**config.mk**
```make
export PLATFORM = asap7
export DESIGN_NAME = uart_apb_stream_bridge
export DESIGN_NICKNAME = d
export VERILOG_FILES = /design/src/rtl/uart_bridge_pkg.sv /design/src/rtl/uart_apb_stream_bridge.sv
export SDC_FILE = /design/constraint.sdc
export NUM_CORES = 1
export LEC_CHECK = 0
export ABC_AREA = 1
export ABC_CLOCK_PERIOD_IN_PS = 460
export BUFFER_PORTS_ARGS = -buffer_cell BUFx2_ASAP7_75t_R
export CAP_MARGIN = 5
export CORE_ASPECT_RATIO = 1.2
export CORE_MARGIN = 1
export CORE_UTILIZATION = 49
export CORNER = BC
export CTS_BUF_LIST = BUFx2_ASAP7_75t_R BUFx4_ASAP7_75t_R BUFx8_ASAP7_75t_R
export DETAILED_ROUTE_END_ITERATION = 10
export PLACE_DENSITY = 0.89
export SYNTH_ARGS = -nofsm -noshare
export SYNTH_HDL_FRONTEND = slang
export SYNTH_SLANG_ARGS = --single-unit
export TNS_END_PERCENT = 100
```
**constraint.sdc**
```tcl
# times in ps, capacitances in fF
create_clock -name pclk -period 460 [get_ports pclk]
set_clock_uncertainty 5 [all_clocks]
set_input_delay 23 -clock pclk [delete_from_list [all_inputs] [get_ports pclk]]
set_output_delay 23 -clock pclk [all_outputs]
set_load 2 [all_outputs]
```
**src/rtl/uart_bridge_pkg.sv**
```systemverilog
// Shared state encoding, strobe constants and default register map for the UART APB bridge.
// The RD_* states only exist when UART_RX_DRAIN_EN is defined.
package uart_bridge_pkg;

  typedef enum logic [2:0] {
    IDLE      = 3'd0,
    ST_SETUP  = 3'd1,
    ST_ACCESS = 3'd2,
    WR_SETUP  = 3'd3,
    WR_ACCESS = 3'd4
`ifdef UART_RX_DRAIN_EN
    ,
    RD_SETUP  = 3'd5,
    RD_ACCESS = 3'd6
`endif
  } state_t;

  localparam logic [3:0]  PSTRB_WR        = 4'b0001;
  localparam logic [3:0]  PSTRB_RD        = 4'b0000;
  localparam logic [31:0] DEF_ADDR_DATA   = 32'h0000_0000;
  localparam logic [31:0] DEF_ADDR_STATUS = 32'h0000_0008;

  function automatic logic [31:0] byte_word(input logic [7:0] b);
    return {24'h0, b};
  endfunction

endpackage

```
**src/rtl/uart_apb_stream_bridge.sv**
```systemverilog
// APB master feeding uart_top: polls status, writes each held TX byte once the TX FIFO has room.
// Define UART_RX_DRAIN_EN to also poll RXNE and drain RX bytes onto the m_* stream.
module uart_apb_stream_bridge
  import uart_bridge_pkg::*;
#(
  parameter logic [31:0] ADDR_DATA   = DEF_ADDR_DATA,
  parameter logic [31:0] ADDR_STATUS = DEF_ADDR_STATUS,
  parameter int          TXNF_BIT    = 0,
  parameter int          RXNE_BIT    = 3,
  parameter int          TO_CYCLES   = 16
) (
  input  logic        pclk,
  input  logic        preset_n,
  input  logic        s_valid,
  input  logic [7:0]  s_data,
  output logic        s_ready,
  output logic        m_valid,
  output logic [7:0]  m_data,
  input  logic        m_ready,
  output logic [31:0] paddr,
  output logic        psel,
  output logic        penable,
  output logic        pwrite,
  output logic [31:0] pwdata,
  output logic [3:0]  pstrb,
  input  logic [31:0] prdata,
  input  logic        pready,
  input  logic        pslverr,
  output logic        err_sticky
);

  localparam int CW = (TO_CYCLES > 2) ? $clog2(TO_CYCLES) : 1;

  state_t          state;
  logic            held;
  logic [7:0]      hold_byte;
  logic [CW-1:0]   to_cnt;
  logic            timeout, done, fail, ok, txnf, poll_req;

  assign s_ready = ~held;
  // penable is high exactly in the ACCESS states, so it doubles as the "in access" flag
  assign timeout = penable && !pready && (to_cnt == CW'(TO_CYCLES - 1));
  assign done    = pready || timeout;
  assign fail    = (pready && pslverr) || timeout;
  assign ok      = pready && !pslverr;
  assign txnf    = prdata[TXNF_BIT];

`ifdef UART_RX_DRAIN_EN
  logic       rx_vld;
  logic [7:0] rx_dat;
  logic       rxne;
  logic       unused_ok;
  assign m_valid   = rx_vld;
  assign m_data    = rx_dat;
  assign rxne      = prdata[RXNE_BIT];
  assign poll_req  = held || !rx_vld;
  assign unused_ok = ^prdata[31:8];
`else
  logic unused_ok;
  assign m_valid   = 1'b0;
  assign m_data    = 8'h0;
  assign poll_req  = held;
  assign unused_ok = ^{prdata, prdata[RXNE_BIT], m_ready};
`endif

  always_ff @(posedge pclk or negedge preset_n) begin
    if (!preset_n) begin
      state      <= IDLE;
      held       <= 1'b0;
      hold_byte  <= 8'h0;
      to_cnt     <= '0;
      psel       <= 1'b0;
      penable    <= 1'b0;
      pwrite     <= 1'b0;
      paddr      <= '0;
      pwdata     <= '0;
      pstrb      <= '0;
      err_sticky <= 1'b0;
`ifdef UART_RX_DRAIN_EN
      rx_vld     <= 1'b0;
      rx_dat     <= 8'h0;
`endif
    end else begin
      if (s_valid && !held) begin
        held      <= 1'b1;
        hold_byte <= s_data;
      end
      if (penable && !pready) to_cnt <= to_cnt + CW'(1);
      if (penable && fail) err_sticky <= 1'b1;
`ifdef UART_RX_DRAIN_EN
      if (rx_vld && m_ready) rx_vld <= 1'b0;
`endif
      case (state)
        IDLE: if (poll_req) begin
          psel   <= 1'b1;
          pwrite <= 1'b0;
          paddr  <= ADDR_STATUS;
          pwdata <= '0;
          pstrb  <= PSTRB_RD;
          state  <= ST_SETUP;
        end
        ST_SETUP: begin
          penable <= 1'b1;
          to_cnt  <= '0;
          state   <= ST_ACCESS;
        end
        ST_ACCESS: if (done) begin
          penable <= 1'b0;
          // TX has priority over RX when both FIFOs are ready
          if (ok && held && txnf) begin
            pwrite <= 1'b1;
            paddr  <= ADDR_DATA;
            pwdata <= byte_word(hold_byte);
            pstrb  <= PSTRB_WR;
            state  <= WR_SETUP;
          end
`ifdef UART_RX_DRAIN_EN
          else if (ok && rxne && !rx_vld) begin
            paddr <= ADDR_DATA;
            state <= RD_SETUP;
          end
`endif
          else begin
            psel  <= 1'b0;
            state <= IDLE;
          end
        end
        WR_SETUP: begin
          penable <= 1'b1;
          to_cnt  <= '0;
          state   <= WR_ACCESS;
        end
        WR_ACCESS: if (done) begin
          psel    <= 1'b0;
          penable <= 1'b0;
          held    <= 1'b0;
          state   <= IDLE;
        end
`ifdef UART_RX_DRAIN_EN
        RD_SETUP: begin
          penable <= 1'b1;
          to_cnt  <= '0;
          state   <= RD_ACCESS;
        end
        RD_ACCESS: if (done) begin
          psel    <= 1'b0;
          penable <= 1'b0;
          if (ok) begin
            rx_vld <= 1'b1;
            rx_dat <= prdata[7:0];
          end
          state <= IDLE;
        end
`endif
        default: begin
          psel    <= 1'b0;
          penable <= 1'b0;
          state   <= IDLE;
        end
      endcase
    end
  end

endmodule
```
==> flow_metrics.py, run 1 <==
metrics = {
    "power_and_ir_drop": {
        "p_int_mw": 0.218,
        "combPwrFrac": 0.425,
        "p_leak_nw": 11.1,
        "cellPowerDensity_mw_per_mm2": 13200,
        "pwr-share-seq": 0.415,
        "max-vdd-ir-drop_v": 0.00241,
        "p_sw_mw": 0.163,
        "p_sw_frac": 0.429,
        "clockPowerShare": 0.160,
    },
    "route": {
        "wl_m3_um": 201,
        "first_pass_iters": 2,
        "drc_errors": 0,
        "drt_iter0_drc": 22,
        "wl_um": 414,
        "highest_layer": "M5",
        "m4WireLength_um": 62,
        "wl_per_cell_um": 1.29,
        "vias": 1561,
        "drtAntennaViolNets": 0,
        "via_per_inst": 4.88,
        "drt-m2-wl_um": 116,
    },
    "floorplanning": {
        "die_w_um": 8.53,
        "fp.coreArea_um2": 49.0,
        "start_util": 0.512,
        "die_h_um": 9.84,
        "fp-row-count": 28,
        "io_pins": 128,
        "die-area_um2": 83.9,
    },
    "synth": {
        "synth-xor-area-share": 0,
        "synth_ff_type": "DFFASRHQNx1",
        "yosysMostFrequentCell": "BUFx2",
        "ys_ff_latch": 29,
        "yosysTopAreaCell": "DFFASRHQNx1",
        "yosysWarningCount": 1,
        "synth_cell_types": 26,
        "yosysTopAreaCellShare": 0.438,
        "synth_common_cells": "69 x BUFx2, 29 x DFFASRHQNx1, 21 x INVx1, 17 x NOR2x1, 11 x AO21x1",
        "syn_avg_cell_area_um2": 0.129,
        "syn_area_um2": 25.1,
        "synthArstFlopShare": 1.00,
        "synth_comb_area_leader": "buffers and inverters",
        "seq_area_frac_synth": 0.438,
        "syn_inst": 195,
        "synth_area_leaders": "DFFASRHQNx1 44%, BUFx2 20%, NOR2x1 5.9%",
        "synthAdderAreaFrac": 0,
        "yosys.area_share.simple": 0.156,
        "synth_compound_area_frac": 0.142,
    },
    "cts": {
        "cts_tree": "built",
        "cts-htree-levels": 2,
        "cts.path.max_buffers": 2,
        "cts_resized": 0,
        "clkTransAtPathRegs_ps": 20,
        "cts_buffers": 5,
        "clkSinkCount": 29,
        "clockRootBuffer": "BUFx2",
        "cts_setup_buffers": 0,
        "insertion_delay_ps": 36,
    },
    "worst_setup_path": {
        "cp.arrival_ps": 227,
        "worst_setup_path_start_kind": "flop",
        "crit_path_top_delay_cell": "DFFASRHQNx1",
        "critPathMaxStageDelay_ps": 62,
        "path_cells": "INVx2, AND4x1, NAND2x2, NAND2x2, OA21x2",
        "worstPathRequired_ps": 480,
        "crit_path_frequent_cell": "NAND2x2",
        "cp-end-kind": "flop",
        "critPathMaxFanout": 12,
        "crit_type": "reg -> reg",
    },
    "layout": {
        "diodes": 0,
        "drive_gt1_frac": 0.239,
        "nets": 309,
        "final_util": 0.589,
        "area_growth_pct": 15.1,
        "instances_no_fill": 320,
    },
    "sta": {
        "hold_slack_ps": 3.05,
        "finalHoldViolations": 0,
        "slew_headroom": 0.700,
        "timing.fmax_mhz": 4820,
        "fin_crit_sh": 0.451,
        "fin_tns_setup_ps": 0,
        "rsz0062_at_grt": "false",
        "setup_viol_count_final": 0,
        "slew_violations": 0,
        "worstMarginPinSlew_ps": 96.0,
        "fin_crit_ps": 207,
    },
    "grt": {
        "grt_pass1_vias": 1545,
        "grt_max_degree": 30,
        "overflow": 0,
        "grtUsageTotal": 0.0643,
        "grt_pass1_wl_um": 668,
    },
    "place": {
        "portBuffers": 28,
        "dp.cells": 302,
        "gp_congestion": 0.496,
        "dp_hpwl_um": 329,
    },
    "status": {
        "status": "complete, no violations",
    },
    "flow_run": {
        "max_cap_viol_count": 0,
    },
    "hold_path": {
        "hold_path_class": "in -> async",
    },
}
[per-layer routing]
layer,track usage,vias up
M4,0.0509,64
M3,0.127,131
M6,0,0
M7,0,-
M1,-,574
M5,0.0317,0
M2,0.108,792
[per-stage QoR]
| stage | total power, mW | instance area (µm²) | setup slack (ps) |
|---|---|---|---|
| after detailed placement | 0.321 | 27.5 | 255 |
| after floorplan | 0.320 | 29.2 | 296 |
| after global routing | 0.395 | 28.9 | 247 |
| after global placement | 0.318 | 27.5 | 255 |
| after CTS | 0.383 | 28.9 | 253 |
| final | 0.381 | 28.9 | 253 |
[cell type report]
cell class | instances | area, µm²
tie | 96 | 4.20
inverter | 24 | 1.11
multi-input combinational | 69 | 7.48
tap | 56 | 1.63
clock buffer | 7 | 0.612
fill | 290 | 20.1
clock inverter | 1 | 0.0729
timing repair buffer | 38 | 2.77
sequential | 29 | 11.0
[state kept, by name, indices dropped and copies added (netlist names)]
register / flops
penable: 1
psel: 1
state: 3
pwdata: 8
err_sticky: 1
paddr: 1
to_cnt: 4
pwrite: 1
held: 1
hold_byte: 8
[final timing paths]
check	start	end	slack, ps	cells after the start
setup reg to reg	held	paddr[3]	253	5
hold / removal	preset_n	penable	3	2
min in group pclk	s_data[7]	hold_byte[7]	4	3
hold reg to reg	pwdata[1]	pwdata[1]	33	1
setup / recovery	held	paddr[3]	253	5
max in group asynchronous	preset_n	to_cnt[0]	424	2
[layout by cell type (no fill, tap or decap), types with 3 or more instances in the layout]
master	Yosys	routed
AO21x1	11	11
BUFx2	69	44
DFFASRHQNx1	29	29
INVx1	21	21
NAND2x1	7	7
NAND2x2	4	4
NOR2x1	17	17
OA21x2	3	3
OAI21x1	6	6
OAI22x1	8	8
TIEHIx1	1	29
TIELOx1	1	67
[logic make-up (layout without fill, tap and decap cells)]
group | Yosys count | in the layout
buf+inv | 95 | 70
compound gates | 31 | 31
other cells | 2 | 96
simple gates | 38 | 38
flops | 29 | 29
[power groups by stage]
stage | Sequential [mW] | Clock [mW] | Combinational [mW]
2_1_floorplan | 0.158 | 0 | 0.162
3_3_place_gp | 0.160 | 0 | 0.158
3_5_place_dp | 0.161 | 0 | 0.160
4_1_cts | 0.158 | 0.0620 | 0.163
5_1_grt | 0.160 | 0.0646 | 0.171
6_report | 0.158 | 0.0609 | 0.162
[repair_timing]
action / in CTS / in global routing
setup endpoints to repair: 0 / 0
hold buffers: 10 / 0
hold endpoints to repair: 38 / 0
[critical path: cells and delay by family, from the launching register on]
family,cells,cell delay (ps)
simple gates,3,86
flops,1,62
buf+inv,1,13
compound gates,1,25
Power figures use the tool's default switching activity.
==> inputs of run 2 (changes only) <==
ABC_CLOCK_PERIOD_IN_PS = 210   (was 460)
CORE_UTILIZATION = 45   (was 49)
PLACE_DENSITY = 0.83   (was 0.89)
clock period = 210 ps   (was 460 ps; I/O delays follow)
==> flow_metrics.py, run 2 (synthesized netlist as in run 1, its figures left out) <==
metrics = {
    "status": {
        "status": "complete, no violations",
    },
    "worst_setup_path": {
        "r2r_start": "state[2]",
        "cp.arrival_ps": 192,
        "crit_type": "reg -> reg",
        "r2r-end": "pwdata[1]",
        "cp-end-kind": "flop",
        "worstPathRequired_ps": 227,
        "cp-startpoint": "state[2]",
        "reg2reg_slack_ps": 35,
        "critPathMaxFanout": 11,
        "reg2regPathDepth": 5,
        "worst_setup_path_start_kind": "flop",
    },
    "route": {
        "drt_iter0_drc": 30,
        "drc_errors": 0,
        "drtAntennaViolNets": 0,
        "highest_layer": "M5",
        "via_per_inst": 4.80,
        "wl_um": 430,
        "wl_per_cell_um": 1.27,
        "vias": 1623,
        "wl_m3_um": 193,
        "m4WireLength_um": 60,
        "drt-m2-wl_um": 126,
        "first_pass_iters": 2,
    },
    "layout": {
        "final_common_cell": "TIELOx1",
        "top_regs": "hold_byte: 8 flops, pwdata: 8 flops, to_cnt: 4 flops",
        "drive_gt1_frac": 0.282,
        "instances_no_fill": 338,
        "nets": 325,
        "area_growth_pct": 20.1,
        "final_util": 0.570,
        "mostFrequentLayoutCells": "67 x TIELOx1, 58 x BUFx2, 29 x DFFASRHQNx1, 29 x TIEHIx1, 21 x INVx1",
        "diodes": 0,
    },
    "sta": {
        "finalHoldViolations": 0,
        "timing.fmax_mhz": 5720,
        "rsz0062_at_grt": "false",
        "worstMarginPinSlew_ps": 97.2,
        "fin_crit_sh": 0.832,
        "fin_tns_setup_ps": 0,
        "setup_viol_count_final": 0,
        "hold_slack_ps": 1.65,
        "slew_headroom": 0.696,
        "fin_crit_ps": 175,
        "slew_violations": 0,
    },
    "floorplanning": {
        "fp.coreArea_um2": 52.9,
        "start_util": 0.474,
        "die_w_um": 8.81,
        "die-area_um2": 89.7,
        "die_h_um": 10.2,
        "fp-row-count": 29,
        "io_pins": 128,
    },
    "power_and_ir_drop": {
        "max-vdd-ir-drop_v": 0.00673,
        "cellPowerDensity_mw_per_mm2": 28000,
        "p_int_mw": 0.484,
        "p_sw_mw": 0.360,
        "pwr-share-seq": 0.405,
        "combPwrFrac": 0.436,
        "p_sw_frac": 0.427,
        "power_mw": 0.844,
        "p_leak_nw": 12.0,
        "clockPowerShare": 0.159,
    },
    "cts": {
        "cts_resized": 0,
        "cts.path.max_buffers": 2,
        "cts_buffers": 5,
        "cts_tree": "built",
        "clkSinkCount": 29,
        "cts_hold_buffers": 24,
        "clockRootBuffer": "BUFx2",
        "cts-htree-levels": 2,
        "cts_setup_buffers": 0,
        "clkTransAtPathRegs_ps": 21,
        "insertion_delay_ps": 36,
    },
    "grt": {
        "grt_pass1_vias": 1620,
        "overflow": 0,
        "grt_max_degree": 30,
        "grt_pass1_wl_um": 681,
        "grtUsageTotal": 0.0592,
    },
    "place": {
        "portBuffers": 28,
        "dp.cells": 306,
        "dp_hpwl_um": 342,
        "gp_congestion": 0.503,
    },
    "flow_run": {
        "max_cap_viol_count": 0,
    },
    "hold_path": {
        "hold_path_class": "in -> async",
    },
}
==> run 2: power by group through the flow <==
stage                     Sequential (mW)  Clock (mW)  Combinational [mW]
after floorplan                     0.346           0               0.355
after global placement              0.348           0               0.353
after detailed placement            0.349           0               0.357
after CTS                           0.343       0.135               0.369
after global routing                0.346       0.141               0.389
final                               0.342       0.134               0.368
==> run 2: worst max path at each step <==
stage	slack, ps	endpoint	cells after the start
after floorplan	46	pwdata[0]	5
after global placement	39	paddr[3]	5
after detailed placement	39	paddr[3]	5
after CTS	36	paddr[3]	5
after global routing	31	pwdata[5]	5
final	35	pwdata[1]	5
==> run 2: final cells by class <==
type / instances / area, µm²
fillers: 303 / 22.7
tie cells: 96 / 4.20
flip-flops and latches: 29 / 11.0
multi-input cells: 69 / 7.48
well taps: 58 / 1.69
inverters: 24 / 1.11
repair buffers: 54 / 3.97
clock inverters: 1 / 0.0729
clock buffers: 7 / 0.612
==> run 2: metrics by stage <==
stage	setup WS [ps]	area [µm²]
2_1_floorplan	45.5	29.2
3_3_place_gp	38.8	27.7
3_5_place_dp	39.0	27.7
4_1_cts	36.3	30.1
5_1_grt	30.8	30.1
6_report	35.2	30.1
==> run 2: worst max-delay path: stages (launching register included) <==
cell	delay [ps]
DFFASRHQNx1	54
INVx3	17
NOR3x2	17
NAND2x2	24
NAND2x2	25
OAI22x1	13
==> run 2: layer usage <==
metal	global-route usage	vias up
M1	-	606
M2	0.102	823
M3	0.114	137
M4	0.0439	57
M5	0.0347	0
M6	0	0
M7	0	-
==> inputs of run 3 (changes only) <==
ABC_CLOCK_PERIOD_IN_PS = 170   (was 210)
clock period = 170 ps   (was 210 ps; I/O delays follow)
==> flow_metrics.py, run 3 (synthesized netlist as in run 1, its figures left out) <==
metrics = {
    "status": {
        "status": "finished with violations",
        "failed_checks": "hold timing",
    },
    "worst_setup_path": {
        "path_cells": "INVx3, NOR3x2, NAND2x2, BUFx6f, OA21x2",
        "cp.arrival_ps": 186,
        "critPathMaxFanout": 10,
        "worst_setup_path_start_kind": "flop",
        "reg2reg_slack_ps": 5,
        "reg2regPathDepth": 5,
        "r2r-end": "paddr[3]",
        "worstPathRequired_ps": 190,
        "crit_path_top_delay_cell": "DFFASRHQNx1",
        "crit_type": "reg -> reg",
        "r2r_start": "state[2]",
        "cp-end-kind": "flop",
        "critPathMaxStageDelay_ps": 56,
    },
    "sta": {
        "worstMarginPinSlew_ps": 102,
        "setup_viol_count_final": 0,
        "timing.fmax_mhz": 6050,
        "fin_crit_ps": 165,
        "fin_crit_sh": 0.972,
        "slew_headroom": 0.682,
        "slew_violations": 0,
        "fin_tns_setup_ps": 0,
        "hold_slack_ps": -5.66,
        "finalHoldViolations": 6,
    },
    "layout": {
        "top_regs": "hold_byte: 8 flops, pwdata: 8 flops, to_cnt: 4 flops",
        "instances_no_fill": 351,
        "final_common_cell": "TIELOx1",
        "area_growth_pct": 24.8,
        "drive_gt1_frac": 0.317,
        "mostFrequentLayoutCells": "67 x TIELOx1, 66 x BUFx2, 29 x DFFASRHQNx1, 29 x TIEHIx1, 21 x INVx1",
        "diodes": 0,
        "nets": 338,
    },
    "power_and_ir_drop": {
        "p_leak_nw": 13.0,
        "p_sw_mw": 0.490,
        "cellPowerDensity_mw_per_mm2": 35800,
        "pwr-share-seq": 0.374,
        "combPwrFrac": 0.488,
        "clockPowerShare": 0.138,
        "max-vdd-ir-drop_v": 0.00628,
        "p_sw_frac": 0.437,
        "power_mw": 1.12,
        "p_int_mw": 0.632,
    },
    "grt": {
        "grt_max_degree": 30,
        "grt_pass1_wl_um": 727,
        "grtUsageTotal": 0.0640,
        "grt_pass1_vias": 1681,
        "overflow": 0,
    },
    "floorplanning": {
        "fp-row-count": 29,
        "io_pins": 128,
        "fp.coreArea_um2": 52.9,
        "die-area_um2": 89.7,
        "start_util": 0.474,
        "die_h_um": 10.2,
        "die_w_um": 8.81,
    },
    "hold_path": {
        "hold_path_class": "in -> async",
    },
    "cts": {
        "cts-htree-levels": 2,
        "clkSinkCount": 29,
        "cts_tree": "built",
        "insertion_delay_ps": 38,
        "clkTransAtPathRegs_ps": 24,
        "cts_buffers": 5,
        "clockRootBuffer": "BUFx2",
        "cts.path.max_buffers": 2,
    },
    "route": {
        "first_pass_iters": 2,
        "vias": 1653,
        "wl_per_cell_um": 1.30,
        "drtAntennaViolNets": 0,
        "drc_errors": 0,
        "wl_um": 457,
        "drt_iter0_drc": 20,
        "via_per_inst": 4.71,
    },
    "place": {
        "portBuffers": 28,
        "gp_congestion": 0.500,
        "dp_hpwl_um": 343,
        "dp.cells": 307,
    },
    "flow_run": {
        "max_cap_viol_count": 0,
    },
}
==> run 3: power by group through the flow <==
stage | clock network, mW | logic, mW | registers, mW
2_1_floorplan | 0 | 0.439 | 0.428
3_3_place_gp | 0 | 0.444 | 0.429
3_5_place_dp | 0 | 0.451 | 0.431
4_1_cts | 0.158 | 0.517 | 0.423
5_1_grt | 0.167 | 0.578 | 0.425
6_report | 0.155 | 0.547 | 0.420
==> run 3: final cells by class <==
type	instances	area, µm²
sequential	29	11.0
fill	291	21.5
tap	58	1.69
inverter	24	1.11
clock inverter	3	0.262
tie	96	4.20
timing repair buffer	66	5.00
clock buffer	5	0.365
multi-input combinational	70	7.68
==> run 3: critical path, delay by kind of cell (launching register included) <==
kind	cells	cell delay (ps)
and+or+nand+nor	2	35
AOI/OAI and AO/OA	1	17
buffers and inverters	2	38
DFF	1	56
==> run 3: worst max path at each step <==
stage                         from   endpoint  slack [ps]  depth (start not counted)
after CTS                 state[2]   paddr[3]         0.7                          5
after detailed placement  state[1]   paddr[3]           3                          5
after global routing      state[2]   paddr[3]          -1                          5
after floorplan               held  pwdata[0]           6                          5
after global placement    state[1]   paddr[3]           4                          5
final                     state[2]   paddr[3]           5                          5
==> run 3: what timing repair did <==
item	CTS	global route
setup endpoints to repair	1	10
setup buffers	1	1
resized for setup	0	2
pin swaps	0	2
gates cloned	0	1
hold endpoints to repair	41	0
hold buffers	33	0
==> run 3: routing by layer <==
metal  vias to the layer above  wire, µm  global-route usage
M2                         832       133               0.112
M6                           0         0                   0
M3                         128       216               0.124
M5                           0        50              0.0401
M7                           -         0                   0
M1                         633         -                   -
M4                          60        56              0.0420
==> run 3: stage by stage <==
| stage | hold WS (ps) | setup WS, ps | util | cell area (µm²) |
|---|---|---|---|---|
| after CTS | 0.516 | 0.662 | 0.586 | 31.0 |
| after floorplan | -13.4 | 5.51 | - | 29.2 |
| after detailed placement | 18.4 | 2.69 | 0.527 | 27.8 |
| after global routing | 0.544 | -1.07 | 0.592 | 31.3 |
| after global placement | 18.2 | 3.71 | 0.527 | 27.8 |
| final | -5.66 | 4.75 | 0.592 | 31.3 |
